Note: the PDK is modified. The flow below ran on IHP SG13G2 with a modified .lib file, in which the cells' delays, pin capacitances and power were randomly rescaled. The results are therefore not those of the original IHP SG13G2. The other PDK files (.lef, .gds, wire RC) are unchanged.

[config.mk]
export PLATFORM = ihp-sg13g2
export DESIGN_NAME = uart_transceiver
export DESIGN_NICKNAME = d
export VERILOG_FILES = /design/src/rtl/uart_transceiver.sv
export SDC_FILE = /design/constraint.sdc
export NUM_CORES = 1
export LEC_CHECK = 0
export ABC_AREA = 0
export CAP_MARGIN = 15
export CORE_MARGIN = 35
export CORE_UTILIZATION = 60
export DETAILED_ROUTE_END_ITERATION = 7
export DONT_BUFFER_PORTS = 1
export GPL_ROUTABILITY_DRIVEN = 0
export GPL_TIMING_DRIVEN = 0
export LIB_FILES = /design/modified/sg13g2_stdcell_typ_1p20V_25C.lib
export PLACE_DENSITY = 0.84
export SYNTH_ARGS = -nofsm -noshare
export SYNTH_HDL_FRONTEND = slang
export SYNTH_SLANG_ARGS = --single-unit
[constraint.sdc]
create_clock -name clk -period 1.25 [get_ports clk]
set_input_delay 0.3125 -clock clk [delete_from_list [all_inputs] [get_ports clk]]
set_output_delay 0.3125 -clock clk [all_outputs]
set_load 0.05 [all_outputs]
[src/rtl/uart_transceiver.sv]
// uart_transceiver
// Full-duplex 8N1 UART (1 start bit, 8 data bits LSB-first, 1 stop bit,
// no parity). A shared clock-enable tick runs at BAUD_RATE*PRESCALER and
// drives both the receiver and the transmitter. The receiver oversamples
// rx and takes its decision at the centre of each bit.
//
// Parameters:
//   CLOCK_RATE  system clock frequency in Hz
//   BAUD_RATE   serial bit rate
//   PRESCALER   oversample ticks per bit (even, >= 4)
//
// Ports:
//   clk             system clock
//   rst             synchronous active-high reset
//   rx              serial input, idle high, asynchronous to clk
//   tx              serial output, idle high
//   transmit        level request to send tx_byte
//   tx_byte         byte to send, captured when a frame starts
//   received        one-cycle pulse, rx_byte holds a new good byte
//   rx_byte         last good received byte
//   is_receiving    receiver is not idle
//   is_transmitting a frame is on tx (start through end of stop)
//   rx_error        one-cycle pulse on a framing error (stop bit low)
module uart_transceiver #(
    parameter int CLOCK_RATE = 50000000,
    parameter int BAUD_RATE  = 9600,
    parameter int PRESCALER  = 8
) (
    input  logic       clk,
    input  logic       rst,
    input  logic       rx,
    output logic       tx,
    input  logic       transmit,
    input  logic [7:0] tx_byte,
    output logic       received,
    output logic [7:0] rx_byte,
    output logic       is_receiving,
    output logic       is_transmitting,
    output logic       rx_error
);

    localparam int CLOCK_DIVIDE = CLOCK_RATE / (BAUD_RATE * PRESCALER);
    localparam int DIV_W        = (CLOCK_DIVIDE > 1) ? $clog2(CLOCK_DIVIDE) : 1;
    localparam int CNT_W        = $clog2(PRESCALER + 1);

    localparam logic [DIV_W-1:0] DIV_LAST   = DIV_W'(CLOCK_DIVIDE - 1);
    localparam logic [CNT_W-1:0] TICKS_BIT  = CNT_W'(PRESCALER);
    localparam logic [CNT_W-1:0] TICKS_HALF = CNT_W'(PRESCALER / 2);
    localparam logic [CNT_W-1:0] CNT_ONE    = CNT_W'(1);

    typedef enum logic [1:0] {RX_IDLE, RX_START, RX_DATA, RX_STOP} rx_state_t;
    typedef enum logic [1:0] {TX_IDLE, TX_START, TX_DATA, TX_STOP} tx_state_t;

    logic [DIV_W-1:0] div_cnt;
    logic             tick;
    logic             rx_meta;
    logic             rx_sync;

    rx_state_t        rx_state, rx_state_n;
    logic [CNT_W-1:0] rx_cnt, rx_cnt_n;
    logic [2:0]       rx_idx, rx_idx_n;
    logic [7:0]       rx_shift, rx_shift_n;
    logic [7:0]       rx_byte_n;
    logic             received_n;
    logic             rx_error_n;

    tx_state_t        tx_state, tx_state_n;
    logic [CNT_W-1:0] tx_cnt, tx_cnt_n;
    logic [2:0]       tx_idx, tx_idx_n;
    logic [7:0]       tx_shift, tx_shift_n;
    logic             tx_n;

    // Free-running divider; with CLOCK_DIVIDE == 1 the tick is always high.
    always_ff @(posedge clk) begin
        if (rst) begin
            div_cnt <= '0;
        end else if (div_cnt == DIV_LAST) begin
            div_cnt <= '0;
        end else begin
            div_cnt <= div_cnt + DIV_W'(1);
        end
    end

    assign tick = (div_cnt == DIV_LAST);

    // Two-flop synchroniser; resets to the idle line level so no false
    // start bit is seen coming out of reset.
    always_ff @(posedge clk) begin
        if (rst) begin
            rx_meta <= 1'b1;
            rx_sync <= 1'b1;
        end else begin
            rx_meta <= rx;
            rx_sync <= rx_meta;
        end
    end

    // Receiver state and datapath registers.
    always_ff @(posedge clk) begin
        if (rst) begin
            rx_state <= RX_IDLE;
            rx_cnt   <= '0;
            rx_idx   <= '0;
            rx_shift <= '0;
            rx_byte  <= '0;
            received <= 1'b0;
            rx_error <= 1'b0;
        end else begin
            rx_state <= rx_state_n;
            rx_cnt   <= rx_cnt_n;
            rx_idx   <= rx_idx_n;
            rx_shift <= rx_shift_n;
            rx_byte  <= rx_byte_n;
            received <= received_n;
            rx_error <= rx_error_n;
        end
    end

    // Receiver next state. The counter holds ticks remaining until the next
    // decision point; loading half a bit first puts later samples at bit
    // centres. Leaving at stop-bit centre allows back-to-back frames.
    always_comb begin
        rx_state_n = rx_state;
        rx_cnt_n   = rx_cnt;
        rx_idx_n   = rx_idx;
        rx_shift_n = rx_shift;
        rx_byte_n  = rx_byte;
        received_n = 1'b0;
        rx_error_n = 1'b0;
        case (rx_state)
            RX_IDLE: begin
                if (!rx_sync) begin
                    rx_state_n = RX_START;
                    rx_cnt_n   = TICKS_HALF;
                end
            end
            RX_START: begin
                if (tick) begin
                    if (rx_cnt == CNT_ONE) begin
                        if (!rx_sync) begin
                            rx_state_n = RX_DATA;
                            rx_idx_n   = 3'd0;
                            rx_cnt_n   = TICKS_BIT;
                        end else begin
                            rx_state_n = RX_IDLE;
                        end
                    end else begin
                        rx_cnt_n = rx_cnt - CNT_ONE;
                    end
                end
            end
            RX_DATA: begin
                if (tick) begin
                    if (rx_cnt == CNT_ONE) begin
                        rx_shift_n = {rx_sync, rx_shift[7:1]};
                        rx_cnt_n   = TICKS_BIT;
                        if (rx_idx == 3'd7) begin
                            rx_state_n = RX_STOP;
                        end else begin
                            rx_idx_n = rx_idx + 3'd1;
                        end
                    end else begin
                        rx_cnt_n = rx_cnt - CNT_ONE;
                    end
                end
            end
            RX_STOP: begin
                if (tick) begin
                    if (rx_cnt == CNT_ONE) begin
                        rx_state_n = RX_IDLE;
                        if (rx_sync) begin
                            rx_byte_n  = rx_shift;
                            received_n = 1'b1;
                        end else begin
                            rx_error_n = 1'b1;
                        end
                    end else begin
                        rx_cnt_n = rx_cnt - CNT_ONE;
                    end
                end
            end
            default: rx_state_n = RX_IDLE;
        endcase
    end

    assign is_receiving = (rx_state != RX_IDLE);

    // Transmitter state and datapath registers; tx is registered so the
    // line never glitches.
    always_ff @(posedge clk) begin
        if (rst) begin
            tx_state <= TX_IDLE;
            tx_cnt   <= '0;
            tx_idx   <= '0;
            tx_shift <= '0;
            tx       <= 1'b1;
        end else begin
            tx_state <= tx_state_n;
            tx_cnt   <= tx_cnt_n;
            tx_idx   <= tx_idx_n;
            tx_shift <= tx_shift_n;
            tx       <= tx_n;
        end
    end

    // Transmitter next state. The byte is captured at frame start so later
    // tx_byte changes cannot corrupt the frame; transmit is only looked at
    // in idle, so a held request chains frames back-to-back.
    always_comb begin
        tx_state_n = tx_state;
        tx_cnt_n   = tx_cnt;
        tx_idx_n   = tx_idx;
        tx_shift_n = tx_shift;
        tx_n       = tx;
        case (tx_state)
            TX_IDLE: begin
                tx_n = 1'b1;
                if (transmit) begin
                    tx_state_n = TX_START;
                    tx_shift_n = tx_byte;
                    tx_cnt_n   = TICKS_BIT;
                    tx_n       = 1'b0;
                end
            end
            TX_START: begin
                if (tick) begin
                    if (tx_cnt == CNT_ONE) begin
                        tx_state_n = TX_DATA;
                        tx_idx_n   = 3'd0;
                        tx_cnt_n   = TICKS_BIT;
                        tx_n       = tx_shift[0];
                    end else begin
                        tx_cnt_n = tx_cnt - CNT_ONE;
                    end
                end
            end
            TX_DATA: begin
                if (tick) begin
                    if (tx_cnt == CNT_ONE) begin
                        tx_cnt_n = TICKS_BIT;
                        if (tx_idx == 3'd7) begin
                            tx_state_n = TX_STOP;
                            tx_n       = 1'b1;
                        end else begin
                            tx_idx_n   = tx_idx + 3'd1;
                            tx_shift_n = {1'b0, tx_shift[7:1]};
                            tx_n       = tx_shift[1];
                        end
                    end else begin
                        tx_cnt_n = tx_cnt - CNT_ONE;
                    end
                end
            end
            TX_STOP: begin
                if (tick) begin
                    if (tx_cnt == CNT_ONE) begin
                        tx_state_n = TX_IDLE;
                    end else begin
                        tx_cnt_n = tx_cnt - CNT_ONE;
                    end
                end
            end
            default: begin
                tx_state_n = TX_IDLE;
                tx_n       = 1'b1;
            end
        endcase
    end

    assign is_transmitting = (tx_state != TX_IDLE);

endmodule

[ihp-sg13g2_excerpts/config.mk]
# Some lines of ihp-sg13g2/config.mk
# The design's config.mk overrides what is set with ?=.
export DONT_USE_CELLS += \
sg13g2_lgcp_1 \
sg13g2_sighold \
sg13g2_slgcp_1 \
sg13g2_dfrbp_2
export IO_PLACER_V ?= Metal2
export IO_PLACER_H ?= Metal3
export CORE_MARGIN ?= 17.5
export PLACE_DENSITY ?= 0.65
export MIN_ROUTING_LAYER    ?= Metal2
export MAX_ROUTING_LAYER    ?= Metal5
[ihp-sg13g2_excerpts/tech.lef]
# Some lines of ihp-sg13g2/lef/sg13g2_tech.lef
LAYER Metal2
  TYPE ROUTING ;
  DIRECTION VERTICAL ;
  PITCH 0.48 ;
  WIDTH 0.20 ;
END Metal2
LAYER Metal3
  TYPE ROUTING ;
  DIRECTION HORIZONTAL ;
  PITCH 0.42 ;
  WIDTH 0.20 ;
END Metal3
LAYER Metal4
  TYPE ROUTING ;
  DIRECTION VERTICAL ;
  PITCH 0.48 ;
  WIDTH 0.20 ;
END Metal4
LAYER Metal5
  TYPE ROUTING ;
  DIRECTION HORIZONTAL ;
  PITCH 0.42 ;
  WIDTH 0.20 ;
END Metal5
# Some lines of ihp-sg13g2/lef/sg13g2_stdcell.lef
SITE CoreSite
  CLASS CORE ;
  SIZE 0.48 BY 3.78 ;
END CoreSite
[ihp-sg13g2_excerpts/setRC.tcl]
# Some lines of ihp-sg13g2/setRC.tcl
# kohm/um and pF/um, for estimates until the routed wires are extracted.
set_layer_rc -layer Metal2 -resistance 2.53519E-03 -capacitance 1.69121E-04
set_layer_rc -layer Metal3 -resistance 1.54329E-03 -capacitance 1.82832E-04
set_layer_rc -layer Metal4 -resistance 6.31424E-04 -capacitance 1.66454E-04
set_layer_rc -layer Metal5 -resistance 6.84051E-04 -capacitance 8.57431E-05
set_wire_rc -signal -resistance 2.07259E-03 -capacitance 1.73072E-04
set_wire_rc -clock -resistance 2.48603E-03 -capacitance 1.44812E-04
[ihp-sg13g2_excerpts/modified/cells.lib]
/* modified .lib: these are not the original PDK's values */
/* An excerpt, not the whole library; the values are the modified ones that the flow read. It holds,
   for a selection of cell families, the type with the most instances after synthesis of run 1. Some
   cells of the worst setup path after layout of run 1 are included. Delay tables are given for some
   arcs of that path, cut to the rows and columns near its slews and loads. The other tables are
   samples, cut to their first index points. Other cells, attributes and tables are omitted. */
/* /design/modified/sg13g2_stdcell_typ_1p20V_25C.lib (modified) */
library (sg13g2_stdcell_typ_1p20V_25C) {
  delay_model : table_lookup;
  capacitive_load_unit (1,pf);
  leakage_power_unit : "1pW";
  time_unit : "1ns";
  voltage_unit : "1V";
  nom_voltage : 1.2;
  power_lut_template (POWER_7x7ds1) {
    variable_1 : input_transition_time;
    variable_2 : total_output_net_capacitance;
  }
  lu_table_template (TIMING_DELAY_7x7ds1) {
    variable_1 : input_net_transition;
    variable_2 : total_output_net_capacitance;
  }
  power_lut_template (passive_POWER_7x1ds1) {
    variable_1 : input_transition_time;
  }
  cell (sg13g2_a21oi_1) {
    area : 9.072;
    cell_leakage_power : 88.1473;
    pin (Y) {
      direction : "output";
      function : "!((A1*A2)+B1)";
      timing () {
        related_pin : "A2";
        timing_sense : negative_unate;
        timing_type : combinational;
        cell_rise (TIMING_DELAY_7x7ds1) {
          index_1 ("0.0186, 0.0966, 0.174");
          index_2 ("0.001, 0.0234, 0.039");
          values ( \
            "0.0285717, 0.0969545, 0.143935", \
            "0.0432247, 0.114211, 0.161265", \
            "0.0520707, 0.128688, 0.176194" \
          );
        }
      }
      internal_power () {
        related_pin : "B1";
        rise_power (POWER_7x7ds1) {
          index_1 ("0.0186, 0.0966");
          index_2 ("0.001, 0.0234, 0.039");
          values ( \
            "0.00306464, 0.00367611, 0.0036197", \
            "0.00298341, 0.00333601, 0.00340165" \
          );
        }
      }
    }
    pin (A1) {
      direction : "input";
      capacitance : 0.0030742;
    }
    pin (A2) {
      direction : "input";
      capacitance : 0.00311048;
    }
    pin (B1) {
      direction : "input";
      capacitance : 0.00293586;
    }
  }
  cell (sg13g2_and3_1) {
    area : 12.7008;
    cell_leakage_power : 164.261;
    pin (X) {
      direction : "output";
      function : "(A*B*C)";
    }
    pin (A) {
      direction : "input";
      capacitance : 0.00268786;
    }
    pin (B) {
      direction : "input";
      capacitance : 0.00266527;
    }
    pin (C) {
      direction : "input";
      capacitance : 0.00267383;
    }
  }
  cell (sg13g2_and4_1) {
    area : 14.5152;
    pin (X) {
      direction : "output";
      function : "(A*B*C*D)";
      timing () {
        related_pin : "B";
        timing_sense : positive_unate;
        timing_type : combinational;
        cell_rise (TIMING_DELAY_7x7ds1) {
          index_1 ("0.0966, 0.174, 0.3294, 0.6408");
          index_2 ("0.001, 0.0234");
          values ( \
            "0.0973685, 0.149138", \
            "0.111947, 0.164622", \
            "0.134594, 0.189099", \
            "0.167915, 0.226114" \
          );
        }
      }
    }
    pin (A) {
      direction : "input";
      capacitance : 0.00251196;
    }
    pin (B) {
      direction : "input";
      capacitance : 0.00264554;
    }
    pin (C) {
      direction : "input";
      capacitance : 0.00264066;
    }
    pin (D) {
      direction : "input";
      capacitance : 0.0026491;
    }
  }
  cell (sg13g2_buf_1) {
    area : 7.2576;
    cell_leakage_power : 88.2536;
    pin (X) {
      direction : "output";
      function : "A";
    }
    pin (A) {
      direction : "input";
      capacitance : 0.00255763;
    }
  }
  cell (sg13g2_buf_8) {
    area : 23.5872;
    pin (X) {
      direction : "output";
      function : "A";
      timing () {
        related_pin : "A";
        timing_sense : positive_unate;
        timing_type : combinational;
        cell_rise (TIMING_DELAY_7x7ds1) {
          index_1 ("0.0966, 0.174");
          index_2 ("0.001, 0.1872");
          values ( \
            "0.0768164, 0.13751", \
            "0.0969863, 0.15929" \
          );
        }
      }
    }
    pin (A) {
      direction : "input";
      capacitance : 0.00967933;
    }
  }
  cell (sg13g2_dfrbpq_1) {
    area : 48.9888;
    cell_leakage_power : 571.778;
    pin (Q) {
      direction : "output";
      function : "IQ";
      timing () {
        related_pin : "CLK";
        timing_sense : non_unate;
        timing_type : rising_edge;
        cell_fall (TIMING_DELAY_7x7ds1) {
          index_1 ("0.0186, 0.0966");
          index_2 ("0.0234, 0.039");
          values ( \
            "0.133836, 0.155988", \
            "0.157986, 0.180226" \
          );
        }
      }
    }
    pin (CLK) {
      direction : "input";
      capacitance : 0.00407143;
      internal_power () {
        rise_power (passive_POWER_7x1ds1) {
          index_1 ("0.0186, 0.0966, 0.174");
          values ( \
            "0.0202156, 0.0195087, 0.019557" \
          );
        }
      }
    }
    pin (D) {
      direction : "input";
      capacitance : 0.00208684;
    }
    pin (RESET_B) {
      direction : "input";
      capacitance : 0.00747739;
    }
    ff (IQ,IQN) {
      clear : "RESET_B'";
      clocked_on : "CLK";
      next_state : "D";
    }
  }
  cell (sg13g2_inv_1) {
    area : 5.4432;
    cell_leakage_power : 68.0435;
    pin (Y) {
      direction : "output";
      function : "!(A)";
      timing () {
        related_pin : "A";
        timing_sense : negative_unate;
        timing_type : combinational;
        cell_rise (TIMING_DELAY_7x7ds1) {
          index_1 ("0.0186, 0.0966, 0.174");
          index_2 ("0.001, 0.0234, 0.039");
          values ( \
            "0.0146009, 0.0602768, 0.0909773", \
            "0.0282817, 0.0904391, 0.122363", \
            "0.0351161, 0.114331, 0.149978" \
          );
        }
      }
    }
    pin (A) {
      direction : "input";
      capacitance : 0.00367034;
    }
  }
  cell (sg13g2_mux2_1) {
    area : 18.144;
    cell_leakage_power : 253.729;
    pin (X) {
      direction : "output";
      function : "(!S*A0)+(S*A1)";
      timing () {
        related_pin : "A0";
        timing_sense : positive_unate;
        timing_type : combinational;
        cell_rise (TIMING_DELAY_7x7ds1) {
          index_1 ("0.0186, 0.0966, 0.174");
          index_2 ("0.001, 0.0234, 0.039");
          values ( \
            "0.043547, 0.0824729, 0.10694", \
            "0.0631221, 0.102231, 0.126752", \
            "0.0764428, 0.116044, 0.140644" \
          );
        }
      }
    }
    pin (A0) {
      direction : "input";
      capacitance : 0.00350349;
    }
    pin (A1) {
      direction : "input";
      capacitance : 0.00363461;
    }
    pin (S) {
      direction : "input";
      capacitance : 0.00636339;
    }
  }
  cell (sg13g2_nand2_1) {
    area : 7.2576;
    cell_leakage_power : 73.9335;
    pin (Y) {
      direction : "output";
      function : "!(A*B)";
      internal_power () {
        related_pin : "B";
        rise_power (POWER_7x7ds1) {
          index_1 ("0.0186, 0.0966");
          index_2 ("0.001, 0.0234, 0.039");
          values ( \
            "0.00260868, 0.00280599, 0.00277299", \
            "0.00240467, 0.00262394, 0.00263089" \
          );
        }
      }
    }
    pin (A) {
      direction : "input";
      capacitance : 0.00334768;
    }
    pin (B) {
      direction : "input";
      capacitance : 0.00345462;
    }
  }
  cell (sg13g2_nand3_1) {
    area : 9.072;
    pin (Y) {
      direction : "output";
      function : "!(A*B*C)";
      timing () {
        related_pin : "C";
        timing_sense : negative_unate;
        timing_type : combinational;
        cell_fall (TIMING_DELAY_7x7ds1) {
          index_1 ("0.0186, 0.0966, 0.174");
          index_2 ("0.001, 0.0234, 0.039");
          values ( \
            "0.0297186, 0.100107, 0.14843", \
            "0.0431043, 0.116357, 0.164939", \
            "0.0519423, 0.130095, 0.179318" \
          );
        }
      }
    }
    pin (A) {
      direction : "input";
      capacitance : 0.00334053;
    }
    pin (B) {
      direction : "input";
      capacitance : 0.00349101;
    }
    pin (C) {
      direction : "input";
      capacitance : 0.00345584;
    }
  }
  cell (sg13g2_nor2_1) {
    area : 7.2576;
    cell_leakage_power : 58.8757;
    pin (Y) {
      direction : "output";
      function : "!(A+B)";
      timing () {
        related_pin : "A";
        timing_sense : negative_unate;
        timing_type : combinational;
        cell_rise (TIMING_DELAY_7x7ds1) {
          index_1 ("0.0186, 0.0966, 0.174");
          index_2 ("0.0234, 0.039, 0.0648");
          values ( \
            "0.155625, 0.236426, 0.369791", \
            "0.183636, 0.264709, 0.398614", \
            "0.208076, 0.290183, 0.424175" \
          );
        }
      }
    }
    pin (A) {
      direction : "input";
      capacitance : 0.00392248;
    }
    pin (B) {
      direction : "input";
      capacitance : 0.00376559;
    }
  }
  cell (sg13g2_o21ai_1) {
    area : 9.072;
    cell_leakage_power : 149.435;
    pin (Y) {
      direction : "output";
      function : "!((A1+A2)*B1)";
      timing () {
        related_pin : "A1";
        timing_sense : negative_unate;
        timing_type : combinational;
        cell_rise (TIMING_DELAY_7x7ds1) {
          index_1 ("0.0186, 0.0966, 0.174");
          index_2 ("0.001, 0.0234, 0.039");
          values ( \
            "0.0554784, 0.18561, 0.274717", \
            "0.0791391, 0.212507, 0.301848", \
            "0.0945237, 0.235525, 0.325193" \
          );
        }
      }
    }
    pin (A1) {
      direction : "input";
      capacitance : 0.00472017;
    }
    pin (A2) {
      direction : "input";
      capacitance : 0.00467684;
    }
    pin (B1) {
      direction : "input";
      capacitance : 0.00449348;
    }
  }
  cell (sg13g2_or2_1) {
    area : 9.072;
    cell_leakage_power : 67.788;
    pin (X) {
      direction : "output";
      function : "(A+B)";
      timing () {
        related_pin : "A";
        timing_sense : positive_unate;
        timing_type : combinational;
        cell_rise (TIMING_DELAY_7x7ds1) {
          index_1 ("0.0186, 0.0966");
          index_2 ("0.001, 0.0234");
          values ( \
            "0.0479117, 0.10399", \
            "0.0795008, 0.136024" \
          );
        }
      }
    }
    pin (A) {
      direction : "input";
      capacitance : 0.00241938;
    }
    pin (B) {
      direction : "input";
      capacitance : 0.00225118;
    }
  }
  cell (sg13g2_tiehi) {
    area : 7.2576;
    cell_leakage_power : 55.1628;
    pin (L_HI) {
      direction : "output";
      function : "1";
    }
  }
  cell (sg13g2_xnor2_1) {
    area : 14.5152;
    cell_leakage_power : 142.18;
    pin (Y) {
      direction : "output";
      function : "!(A^B)";
      timing () {
        related_pin : "A";
        timing_sense : non_unate;
        timing_type : combinational;
        cell_rise (TIMING_DELAY_7x7ds1) {
          index_1 ("0.0186, 0.0966, 0.174");
          index_2 ("0.001, 0.0234");
          values ( \
            "0.0271981, 0.0932075", \
            "0.0409689, 0.109291", \
            "0.0495236, 0.123184" \
          );
        }
      }
    }
    pin (A) {
      direction : "input";
      capacitance : 0.00556557;
    }
    pin (B) {
      direction : "input";
      capacitance : 0.00503743;
    }
  }
}
Results with the modified .lib:
**After elaboration in Yosys (flattened, before gate mapping)**

Cells that the tools add are included.
Widths: inputs -> output; s select.

- Flip-flop bits (word level): 57
- Output and inout port bits: 13

- Reduce and logical (&&, ||, !) cells: 21
- Mux-type cells: 61
- Eq/ne operators: 34
- Bitwise gates (word level): 3
- Add/sub/neg operators: 5

Operators with widths:

| kind | count |
|---|---|
| $mux 4 | 13 |
| $ne 2x2->1 const B | 21 |
| $mux 2 | 17 |
| $mux 3 | 11 |
| $mux 8 | 4 |
| $pmux 2 s4 | 2 |
| $pmux 4 s4 | 1 |
| $pmux 8 s2 | 1 |
| $reduce_and 8->1 | 2 |
| $pmux 3 s2 | 2 |
| $pmux 4 s3 | 1 |
| $reduce_and 6->1 | 2 |
| $add 10x1->10 const B | 1 |
| $eq 10x10->1 const B | 1 |
| $reduce_and 5->1 | 2 |
| $reduce_bool 2->1 | 5 |
| $eq 2x2->1 const B | 4 |
| $eq 4x1->1 const B | 2 |
| $mux 1 | 8 |
| $reduce_and 4->1 | 2 |
| $sub 4x1->4 const B | 2 |
| $reduce_and 7->1 | 1 |
| $add 3x1->3 const B | 2 |
| $eq 3x3->1 const B | 2 |
| other kinds (10) | 15 |

**Longest topological paths before layout**

Gate-level depths: netlist of run 1.

- Depth in word-level cells: 5
- Depth in mapped cells: 7

**Least setup slack after synthesis of run 1**

Ideal clock, no wire load.

- Path type: input to register
- Start: input port rst
- End: register div_cnt[3]
- Arrival: 0.756 ns
- Slack: 0.415 ns
- Cell stages on the path: 5
- Path buffers: 2
- Setup time: 0.079 ns
- Cells stage by stage: buf_1 -> inv_1 -> buf_1 -> nand2_1 -> nor2_1

- Longest elaborated chain between the ends: 1

RTL lines:

| element | RTL line | text |
|---|---|---|
| start, declared | 30 | `input logic rst,` |
| $reduce_or 2->1 (no source line) | n/a |  |
| end signal, assigned | 80 | `div_cnt <= div_cnt + DIV_W'(1);` |
| end, declared | 54 | `logic [DIV_W-1:0] div_cnt;` |

No other way between the ends.
A chain may end at the register's enable or synchronous reset.

**Worst setup path after layout of run 1**

- Start: register div_cnt[0]
- End: register rx_idx[2]

- Longest elaborated chain between the ends: 3
- Elaborated cells between the ends (all ways): 4
- Classes of those cells: eq/ne (3); reduce/logical (1)

RTL lines:

| element | RTL line | text |
|---|---|---|
| $eq 10x10->1 (*) | 84 | `assign tick = (div_cnt == DIV_LAST);` |
| $ne 2x2->1 (no source line) | n/a |  |
| $reduce_and 7->1 (no source line) (*) | n/a |  |
| end signal, assigned | 111 | `rx_idx <= rx_idx_n;` |
| end, declared | 61 | `logic [2:0] rx_idx, rx_idx_n;` |

Every way passes the cells marked *; elsewhere a longest branch is shown, timed or not.

**Use of the excerpt's cells after synthesis of run 1**

Cells by type:

| library cell | count | area of all instances (um2) |
|---|---|---|
| dfrbpq_1 | 57 | 2792.4 |
| nand2_1 | 40 | 290.3 |
| a21oi_1 | 35 | 317.5 |
| nor2_1 | 20 | 145.2 |
| nand3_1 | 17 | 154.2 |
| inv_1 | 13 | 70.8 |
| o21ai_1 | 12 | 108.9 |
| buf_1 | 9 | 65.3 |
| or2_1 | 7 | 63.5 |
| xnor2_1 | 5 | 72.6 |
| and3_1 | 4 | 50.8 |
| mux2_1 | 3 | 54.4 |
| and4_1 | 2 | 29.0 |
| buf_8 | 1 | 23.6 |
| tiehi | 1 | 7.3 |
| types not in the excerpt (20) | 91 | 1059.3 |
| total | 317 | 5305.0 |

**Cell delays on the worst setup path of the routed design of run 1**

Loads are pin plus wire capacitance. Wire resistance can move a delay away from a plain table lookup.

- Path type: register to register
- Launch clock arrival: 0.2780 ns

Arcs:

| library cell | pins | edges | wire delay to the input (ns) | input slew (ns) | output load (pF) | cell delay (ns) |
|---|---|---|---|---|---|---|
| dfrbpq_1 | CLK -> Q | rise -> fall | 0.0000 | 0.0257 | 0.0261 | 0.1396 |
| nand2b_1 | A_N -> Y | fall -> fall | 0.0004 | 0.0549 | 0.0191 | 0.0808 |
| nor2_1 | A -> Y | fall -> rise | 0.0002 | 0.0639 | 0.0279 | 0.1948 |
| and4_1 | B -> X | rise -> rise | 0.0004 | 0.2164 | 0.0088 | 0.1365 |
| buf_2 | A -> X | rise -> rise | 0.0001 | 0.0385 | 0.0102 | 0.0654 |
| buf_1 | A -> X | rise -> rise | 0.0002 | 0.0266 | 0.0396 | 0.1343 |
| buf_8 | A -> X | rise -> rise | 0.0005 | 0.1365 | 0.0146 | 0.0917 |
| buf_1 | A -> X | rise -> rise | 0.0001 | 0.0217 | 0.0426 | 0.1390 |
| nand3_1 | C -> Y | rise -> fall | 0.0005 | 0.1464 | 0.0041 | 0.0595 |
| a21oi_1 | A2 -> Y | fall -> rise | 0.0000 | 0.0349 | 0.0039 | 0.0405 |

- Arrival: 1.3625 ns
- Required time: 1.4550 ns
- Slack: 0.0925 ns

Results with the modified .lib:
==> results of run 1 <==
[placed cells by master (no fill, tap or decap), drive strengths merged, types with 6 or more instances in the layout]
cell type	Yosys	routed
a22oi	8	8
o21ai	12	12
nand4	6	6
nand2	41	41
inv	13	13
tiehi	1	57
nor4	11	11
nor2b	6	6
dfrbpq	57	57
or2	7	7
a21oi	35	35
nor2	21	21
buf	14	55
nor3	12	12
nand2b	18	18
nand3	17	17
[what timing repair did]
item	4_1_cts	5_1_grt
pin swaps	0	1
gates resized for setup	2	1
hold endpoints to repair	0	0
setup buffers	0	3
endpoints found under the setup margin	1	2
[final cells by class]
type	instances	area [um2]	area share
multi-input cells	232	2315	0.3651
inverters	13	72.58	0.01144
repair buffers	17	123.4	0.01946
clock buffers	24	493.5	0.07783
tie cells	57	413.7	0.06524
flip-flops and latches	57	2792	0.4403
plain buffers	14	130.6	0.02060
[routing by layer]
layer | wire [um] | part of all wire | vias up | global-route usage
Metal1 | - | - | 1300 | -
Metal4 | 477 | 0.050 | 2 | 0
Metal5 | 10 | 0.0010 | - | 0
Metal2 | 5051 | 0.53 | 1089 | 0.1309
Metal3 | 4047 | 0.42 | 94 | 0.07534
[worst max path at each step]
stage / start / endpoint / slack (ns) / cells past startpoint
floorplan: rst / div_cnt[3] / 0.42 / 5
global placement: rst / div_cnt[8] / 0.27 / 5
detailed placement: rx_cnt[1] / rx_idx[2] / 0.07 / 9
CTS: rx_cnt[1] / rx_idx[2] / 0.06 / 9
global route: div_cnt[6] / rx_byte[5] / 0.02 / 7
finish: div_cnt[0] / rx_idx[2] / 0.09 / 9
[metrics by stage]
stage | util | cell area [um2] | hold slack (ns)
after floorplan | - | 5712 | 0.1636
after global placement | 0.6727 | 5712 | 0.1696
after detailed placement | 0.6846 | 5813 | 0.1754
after CTS | 0.7434 | 6312 | 0.08846
after global routing | 0.7468 | 6341 | 0.08415
final | 0.7468 | 6341 | 0.1009
[sequential cells by signal (all words and copies together), names as in the netlist]
| register | count |
|---|---|
| div_cnt | 10 |
| received | 1 |
| rx_byte | 8 |
| rx_cnt | 4 |
| rx_error | 1 |
| rx_idx | 3 |
| rx_meta | 1 |
| rx_shift | 8 |
| rx_state | 2 |
| rx_sync | 1 |
| tx | 1 |
| tx_cnt | 4 |
| tx_idx | 3 |
| tx_shift | 8 |
| tx_state | 2 |
[cell families (layout without fill, tap and decap cells)]
| logic type | Yosys count | count (layout) | share of synthesized area |
|---|---|---|---|
| muxes | 4 | 4 | 0.01744 |
| buffers and inverters | 27 | 68 | 0.03796 |
| other | 1 | 57 | 0.001368 |
| xor gates and xnor gates | 10 | 10 | 0.02736 |
| DFF | 57 | 57 | 0.5264 |
| AOI/OAI and AO/OA | 63 | 63 | 0.1173 |
| and+or+nand+nor | 155 | 155 | 0.2722 |
[report_power, final]
group / switching (mW) / internal (mW)
sequential: 0.0261 / 4.59
clock: 0.675 / 1.31
combinational: 0.114 / 0.0609
total: 0.815 / 5.96
[critical path, cell delays in order, from the launching register on]
cell,delay (ns)
dfrbpq_1,0.14
nand2b_1,0.08
nor2_1,0.19
and4_1,0.14
buf_2,0.07
buf_1,0.13
buf_8,0.09
buf_1,0.14
nand3_1,0.06
a21oi_1,0.04
==> metrics, run 1 <==
Worst VDD drop=0.01082 V; Clk pin slew, worst setup/hold paths=0.03 ns; slew margin rel.=0.8526; n_diodes=0; final number of hold-violating endpoints=0; CP Capture Type=register; CP Max Fanout=8; vias in the first global route=2351; core area=8491 um2; fillcell total=369; area share of the leading cell type in the synthesized netlist=0.5264; die width=164.0 um; RSZ-0062 raised after global routing=false; Worst Skew=0.005873 ns; post-synthesis sequential area ratio=0.5264; max-fanout violation count=1; setup ws final=0.09250 ns; R2R setup slack=0.09 ns; crit share post-route=0.9260; Starting Density=0.6248; Area contributors post-synth=dfrbpq_1 (53%), a21oi_1 (6.0%), nand2_1 (5.5%); IO Pins=25; Clk Latency, worst-skew pair=0.28 ns; area delta synth->final=19.53%; initial antenna violation count=0; max-cap viol count=0; FF+latch count, synth=57; Synth Area per Inst=16.74 um2; die footprint=26910 um2; Period minus WS final=1.158 ns; Critical Path Source Type=register; crit path DAT=1.36 ns; post-detail-place hpwl=7.316 mm; PwrDens=1068 nW/um2; nets=421; total wire length=9.587 mm; CTS max path bufs=2; most frequent cell after synthesis=dfrbpq_1; fraction of layout cells with a size suffix above 1=0.09662; Primary FF master, synth=dfrbpq_1; Hold Path Depth=2; actual slew at the worst max-slew pin=0.3697 ns; CTS sink cnt=57; routed len/inst=23.16 um; Hold-fix buffers, CTS=0; Placed Instances=387; Min-Delay Startpoint=tx_byte[7]; CTS tree=done; vias per cell=6.002; H-tree levels=4; reg2reg end=rx_idx[2]; Site Rows=24; clk root buf=buf_4; failing checks=max-fanout violations; Slew Viols, Final=0; outcome=finished with violations; # DRC=0; gr usage total=0.05004; Total Neg Setup Slack=0 ns; RR Startpoint=div_cnt[0]; largest net degree at the start of global routing=17; Synth Instances=317; Req. time, crit path=1.45 ns; Post-Synthesis Cell Area=5305 um2; Power, Total=6.773 mW; most instantiated cells after synthesis=dfrbpq_1 (57), nand2_1 (40), a21oi_1 (35), nor2_1 (20); Final ANT Viol Nets=0; warnings from Yosys=1; P_leak=160.7 nW; dpl ws=0.06980 ns; I/O Buffers=0; Unique masters post-synth=35; gr ovfl total=0; total CTS buffers=17; die height=164.0 um; Worst Reg2Reg Path Length in Cells=9; Fmax=0.8639 GHz; leading area contributor after synthesis=dfrbpq_1; 1st-pass router iterations=4; first-pass GRT wire length=15.09 mm; final setup violation count=0; Final Non-Filler Cells=414; WHS Endpoint=tx_shift[7]; critical path class=reg2reg; # Taps=0; Hold WC Path Type=in2reg; Iteration-0 DRC Markers=153; via count=2485
Note: power is estimated with default switching activity, not from simulation.
==> run 2, diff against run 1 <==
- CELL_PAD_IN_SITES_DETAIL_PLACEMENT: not set -> 1
- CELL_PAD_IN_SITES_GLOBAL_PLACEMENT: not set -> 2
- CORE_UTILIZATION: 60 -> 46
- CTS_BUF_LIST: not set -> sg13g2_buf_8
- PLACE_DENSITY: 0.84 -> 0.93
Results with the modified .lib:
==> run 2 against run 1 <==
Compared with the run above:
- the run still ends with max-fanout violations unresolved
- critical path type is now reg2out
- maximum frequency shrank 0.98%
- non-clock buffer count grew 1
- power shrank 2.3%
- critical path depth shrank 5
- setup slack lost 0.011 ns
- highest routed layer is now Metal4
- sequential power is essentially flat
==> metrics, run 2 (synthesis gave the netlist of run 1 again) <==
routed len/inst=25.45 um (+9.9%); CP Max Fanout=8 (unchanged); vias in the first global route=2605 (+11%); GR peak layer=Metal2; R2R setup slack=0.11 ns (+0.02 ns); GR Util Metal2=0.1192 (-0.01161); total wire length=10.56 mm (+10%); via count=2447 (-1.5%); post-detail-place hpwl=8.040 mm (+9.9%); Clk pin slew, worst setup/hold paths=0.03 ns (about the same); H-tree levels=4 (unchanged); Hold Path Depth=2 (unchanged); max-cap viol count=0 (unchanged); max-fanout violation count=1 (unchanged); Worst Skew=0.006167 ns (+0.0002949 ns); actual slew at the worst max-slew pin=0.3894 ns (+0.01964 ns); die width=177.4 um (+8.1%); Worst path top cell family by delay=buffers and inverters; clk root buf=buf_8; fillcell total=746 (+100%); final number of hold-violating endpoints=0 (unchanged); outcome=finished with violations; die height=177.4 um (+8.1%); CP max-delay cell=nor2_1; Worst Reg2Reg Path Length in Cells=6 (-3); RSZ-0062 raised after global routing=false; crit-path max cell delay=0.22 ns (+0.03 ns); gr ovfl total=0 (unchanged); register area=2792 um2 (unchanged); initial antenna violation count=0 (unchanged); Metal3 usage=0.07428 (-0.001055); crit path DAT=0.86 ns (-0.50 ns); 1st-pass router iterations=4 (unchanged); fraction of layout cells with a size suffix above 1=0.08193 (-0.01469); first-pass GRT wire length=16.80 mm (+11%); # DRC=0 (unchanged); core area=10920 um2 (+29%); Worst VDD drop=0.01356 V (+25%); Clk Latency, worst-skew pair=0.19 ns (-0.09 ns); PwrDens=1051 nW/um2 (-1.6%); Top reg by flops=div_cnt; CTS sink cnt=57 (unchanged); Iteration-0 DRC Markers=83 (-46%); Site Rows=27 (+13%); slew margin rel.=0.8447 (-0.007833); Final ANT Viol Nets=0 (unchanged); CP Capture Type=output port; largest net degree at the start of global routing=17 (unchanged); Largest register FFs=10 (unchanged); reg2reg end=rx_byte[3]; Metal4 usage=0 (unchanged); Fmax=0.8555 GHz (-0.98%); total CTS buffers=17 (unchanged); nets=422 (+0.24%); worst-path cell chain=buf_2 -> buf_1 -> nor2_1 -> inv_2; Hold WC Path Type=reg2reg; Req. time, crit path=0.94 ns (-0.51 ns); final setup violation count=0 (unchanged); # Taps=0 (unchanged); IO Pins=25 (unchanged); die footprint=31470 um2 (+17%); CTS tree=done; most frequent cells in the layout=dfrbpq_1 (57), tiehi (57), nand2_1 (40); gr usage total=0.04721 (-0.002834); P_leak=257.5 nW (+60%); WP buf/inv=3 (-1); vias per cell=5.896 (-1.8%); Period minus WS final=1.169 ns (+0.01145 ns); WHS Endpoint=tx_shift[7]; Multi-input gate area=2315 um2 (unchanged); Starting Density=0.4856 (-0.1392); Power, Total=6.618 mW (-2.3%); critical path class=reg2out; Total Neg Setup Slack=0 ns (unchanged); RR Startpoint=div_cnt[4]; n_diodes=0 (unchanged); Min-Delay Startpoint=tx_shift[7]; Slew Viols, Final=0 (unchanged); CTS max path bufs=2 (unchanged); Critical Path Source Type=register; crit share post-route=0.9352 (+0.009157); failing checks=max-fanout violations; I/O Buffers=0 (unchanged); area delta synth->final=18.67%
==> run 2: how the worst max path moves through the flow <==
stage,start,endpoint,slack (ns),cells after the start
after floorplan,rst,div_cnt[3],0.42,5
after global placement,rst,div_cnt[5],0.22,5
after detailed placement,rst,tx_shift[2],0.03,7
after CTS,rx_state[0],is_receiving,0.02,4
after global routing,rx_state[0],is_receiving,0.003,4
final,rx_state[0],is_receiving,0.08,4
==> run 2: power by group <==
| group | switching, mW | internal [mW] | total [mW] |
|---|---|---|---|
| registers | 0.0261 | 4.59 | 4.62 |
| clock network | 0.686 | 1.14 | 1.83 |
| logic | 0.117 | 0.0606 | 0.177 |
==> run 2: area by class of cell <==
cell class                      instances  area share
Tie cell                               57     0.06571
Clock inverter                          7    0.006052
Buffer                                 14     0.02075
Clock buffer                           17     0.06369
Inverter                               13     0.01153
Sequential cell                        57      0.4435
Multi-Input combinational cell        232      0.3677
Timing Repair Buffer                   18     0.02104
==> run 2: per-layer routing <==
metal / wire [um] / up-vias / share of wire
Metal4: 217 / 0 / 0.021
Metal5: 0 / - / 0
Metal2: 5760 / 1115 / 0.55
Metal3: 4582 / 35 / 0.43
Metal1: - / 1297 / -
==> run 2: tightest hold or removal path, delay by kind of cell, from the launching register on <==
family             cells  cell delay [ns]
AOI/OAI and AO/OA      1             0.02
DFF                    1             0.11
and+or+nand+nor        1             0.02
==> run 2: what timing repair did <==
item / 4_1_cts / 5_1_grt
setup buffers: 0 / 4
endpoints found under the hold margin: 0 / 0
hold buffers: 0 / 0
endpoints found under the setup margin: 0 / 8
resized for setup: 0 / 3
==> run 2: through the flow <==
step | setup slack, ns | instance area, um2 | utilization | hold WS, ns | cells
2_1_floorplan | 0.4152 | 5712 | - | 0.1636 | 373
3_3_place_gp | 0.2239 | 5712 | 0.5228 | 0.1697 | 373
6_report | 0.08105 | 6296 | 0.5763 | 0.1754 | 415
4_1_cts | 0.01713 | 6252 | 0.5723 | 0.1769 | 411
5_1_grt | 0.002651 | 6296 | 0.5763 | 0.1616 | 415
3_5_place_dp | 0.02748 | 5813 | 0.5321 | 0.1728 | 387
==> run 3, diff against run 2 <==
- CORE_UTILIZATION: 46 -> 35
- PLACE_DENSITY: 0.93 -> 0.74
Results with the modified .lib:
==> run 3 against run 2 <==
Compared with the run above:
- the flow still finishes with violations (max-fanout violations)
- power hardly changed
- design area shrank 0.14%
- hold slack improved by 0.0023 ns
- largest power group unchanged
- die area up 19%
- sequential share of layout area is 0.064 points higher
- maximum frequency is 1.1% lower
- clock power hardly changed
- register-to-register slack gained 0.02 ns
- core utilization shrank 14 points
- routed wire length is 1.1% higher
==> metrics, run 3 (synthesis gave the netlist of run 1 again) <==
actual slew at the worst max-slew pin=0.4086 ns (+0.01923 ns); largest net degree at the start of global routing=17 (unchanged); 1st-pass router iterations=4 (unchanged); top layer reached by signal wires=Metal4; P_int=5.790 mW (about the same); fraction of layout cells with a size suffix above 1=0.07971 (-0.002218); # Taps=0 (unchanged); clock share of power=0.276 (about the same); RSZ-0062 raised after global routing=false; Clk pin slew, worst setup/hold paths=0.02 ns (about the same); clk root buf=buf_8; Metal4 wire len=147 um (-32%); crit-path max cell delay=0.23 ns (about the same); gr usage total=0.04040 (-0.006802); outcome=finished with violations; first-pass GRT wire length=16.83 mm (+0.13%); CTS sink cnt=57 (unchanged); # DRC=0 (unchanged); worst-path cell chain=buf_2 -> buf_1 -> nor2_1 -> inv_2; IO Pins=25 (unchanged); Net Sw Power=0.8299 mW (+0.16%); Clk Latency, worst-skew pair=0.19 ns (about the same); Metal3 WL post-DR=4.614 mm (+0.70%); vias per cell=5.821 (-1.3%); crit path DAT=0.87 ns (about the same); failing checks=max-fanout violations; die height=193.1 um (+8.9%); Worst VDD drop=0.02143 V (+58%); post-detail-place hpwl=8.140 mm (+1.2%); Req. time, crit path=0.94 ns (about the same); Site Rows=31 (+15%); via count=2410 (-1.5%); Core Util, Final=0.4366 (-0.1397); gr ovfl total=0 (unchanged); nets=421 (-0.24%); CP max-delay cell=nor2_1; P_leak=467.0 nW (+81%); Switching Share=0.1254 (+0.0001765); routed len/inst=25.79 um (+1.4%); Largest register FFs=10 (unchanged); vias in the first global route=2542 (-2.4%); dpl ws=-0.01778 ns (-0.04525 ns); Hold-fix buffers, CTS=0 (unchanged); core area=14400 um2 (+32%); die footprint=37290 um2 (+19%); Worst Skew=0.008805 ns (+0.002638 ns); Reg power frac=0.697 (about the same); max-cap viol count=0 (unchanged); Top reg by flops=div_cnt; slew margin rel.=0.8370 (-0.007670); most frequent cells in the layout=dfrbpq_1 (57), tiehi (57), nand2_1 (40); total wire length=10.68 mm (+1.1%); PwrDens=1053 nW/um2 (+0.17%); Hold WC Path Type=reg2reg; final setup violation count=0 (unchanged); initial antenna violation count=0 (unchanged); H-tree levels=4 (unchanged); Power, Total=6.620 mW (about the same); fillcell total=1015 (+36%); area delta synth->final=18.50%; Slew Viols, Final=0 (unchanged); Critical Path Source Type=register; Logic pwr share=0.027 (about the same); total CTS buffers=17 (unchanged); CP Capture Type=output port; crit share post-route=0.9457 (+0.01055); n_diodes=0 (unchanged); R2R setup slack=0.13 ns (+0.02 ns); setup ws final=0.06786 ns (-0.01319 ns); CTS max path bufs=2 (unchanged); Iteration-0 DRC Markers=138 (+66%); Total Neg Setup Slack=0 ns (unchanged); max-fanout violation count=1 (unchanged); WL Metal2=5.916 mm (+2.7%); CP Max Fanout=8 (unchanged); I/O Buffers=0 (unchanged); critical path class=reg2out; Starting Density=0.3684 (-0.1172); die width=193.1 um (+8.9%); Fmax=0.8459 GHz (-1.1%); final number of hold-violating endpoints=0 (unchanged); Final ANT Viol Nets=0 (unchanged); Period minus WS final=1.182 ns (+0.01319 ns); CTS tree=done
run 3: changes by cell type in the layout (fill, tap and decap cells not counted), sizes merged:
cell,change
buf,-1
run 3: power groups by stage:
stage	logic, mW	clock network [mW]	registers [mW]
global placement	0.163	0	4.65
finish	0.179	1.83	4.61
detailed placement	0.177	0	4.65
floorplan	0.135	0	4.64
CTS	0.177	1.87	4.61
global route	0.199	1.95	4.62
run 3: layout make-up:
type | instances | area, um2 | area share
Timing Repair Buffer | 17 | 123.4 | 0.01962
Clock buffer | 17 | 401.0 | 0.06378
Multi-Input combinational cell | 232 | 2315 | 0.3683
Tie cell | 57 | 413.7 | 0.06580
Sequential cell | 57 | 2792 | 0.4442
Buffer | 14 | 130.6 | 0.02078
Inverter | 13 | 72.58 | 0.01154
Clock inverter | 7 | 38.10 | 0.006061
run 3: critical path: cells and delay by family, from the launching register on:
family | cells | cell delay (ns)
and+or+nand+nor | 1 | 0.23
buffers and inverters | 3 | 0.34
DFF | 1 | 0.11
run 3: layer usage:
metal   track usage  vias to the layer above
Metal1            -                     1294
Metal2       0.1008                     1087
Metal3      0.06449                       29
Metal4            0                        0
Metal5            0                        -
run 3: per-stage QoR:
stage | hold slack (ns) | area, um2 | cells
after floorplan | 0.1636 | 5712 | 373
after global placement | 0.1689 | 5712 | 373
after detailed placement | 0.1749 | 5813 | 387
after CTS | 0.1752 | 6252 | 411
after global routing | 0.1743 | 6287 | 414
final | 0.1777 | 6287 | 414
run 3: path summary, 6_finish.rpt:
path / cells after the start / start / end
min reg2reg: 2 / tx_shift[3] / tx_shift[3]
max: 4 / rx_state[0] / is_receiving
min: 2 / tx_shift[3] / tx_shift[3]
max reg2reg: 7 / div_cnt[0] / rx_byte[0]
run 3: timing repair:
action	CTS	global route
endpoints found under the setup margin	0	15
setup buffers	0	3
resized for setup	0	3
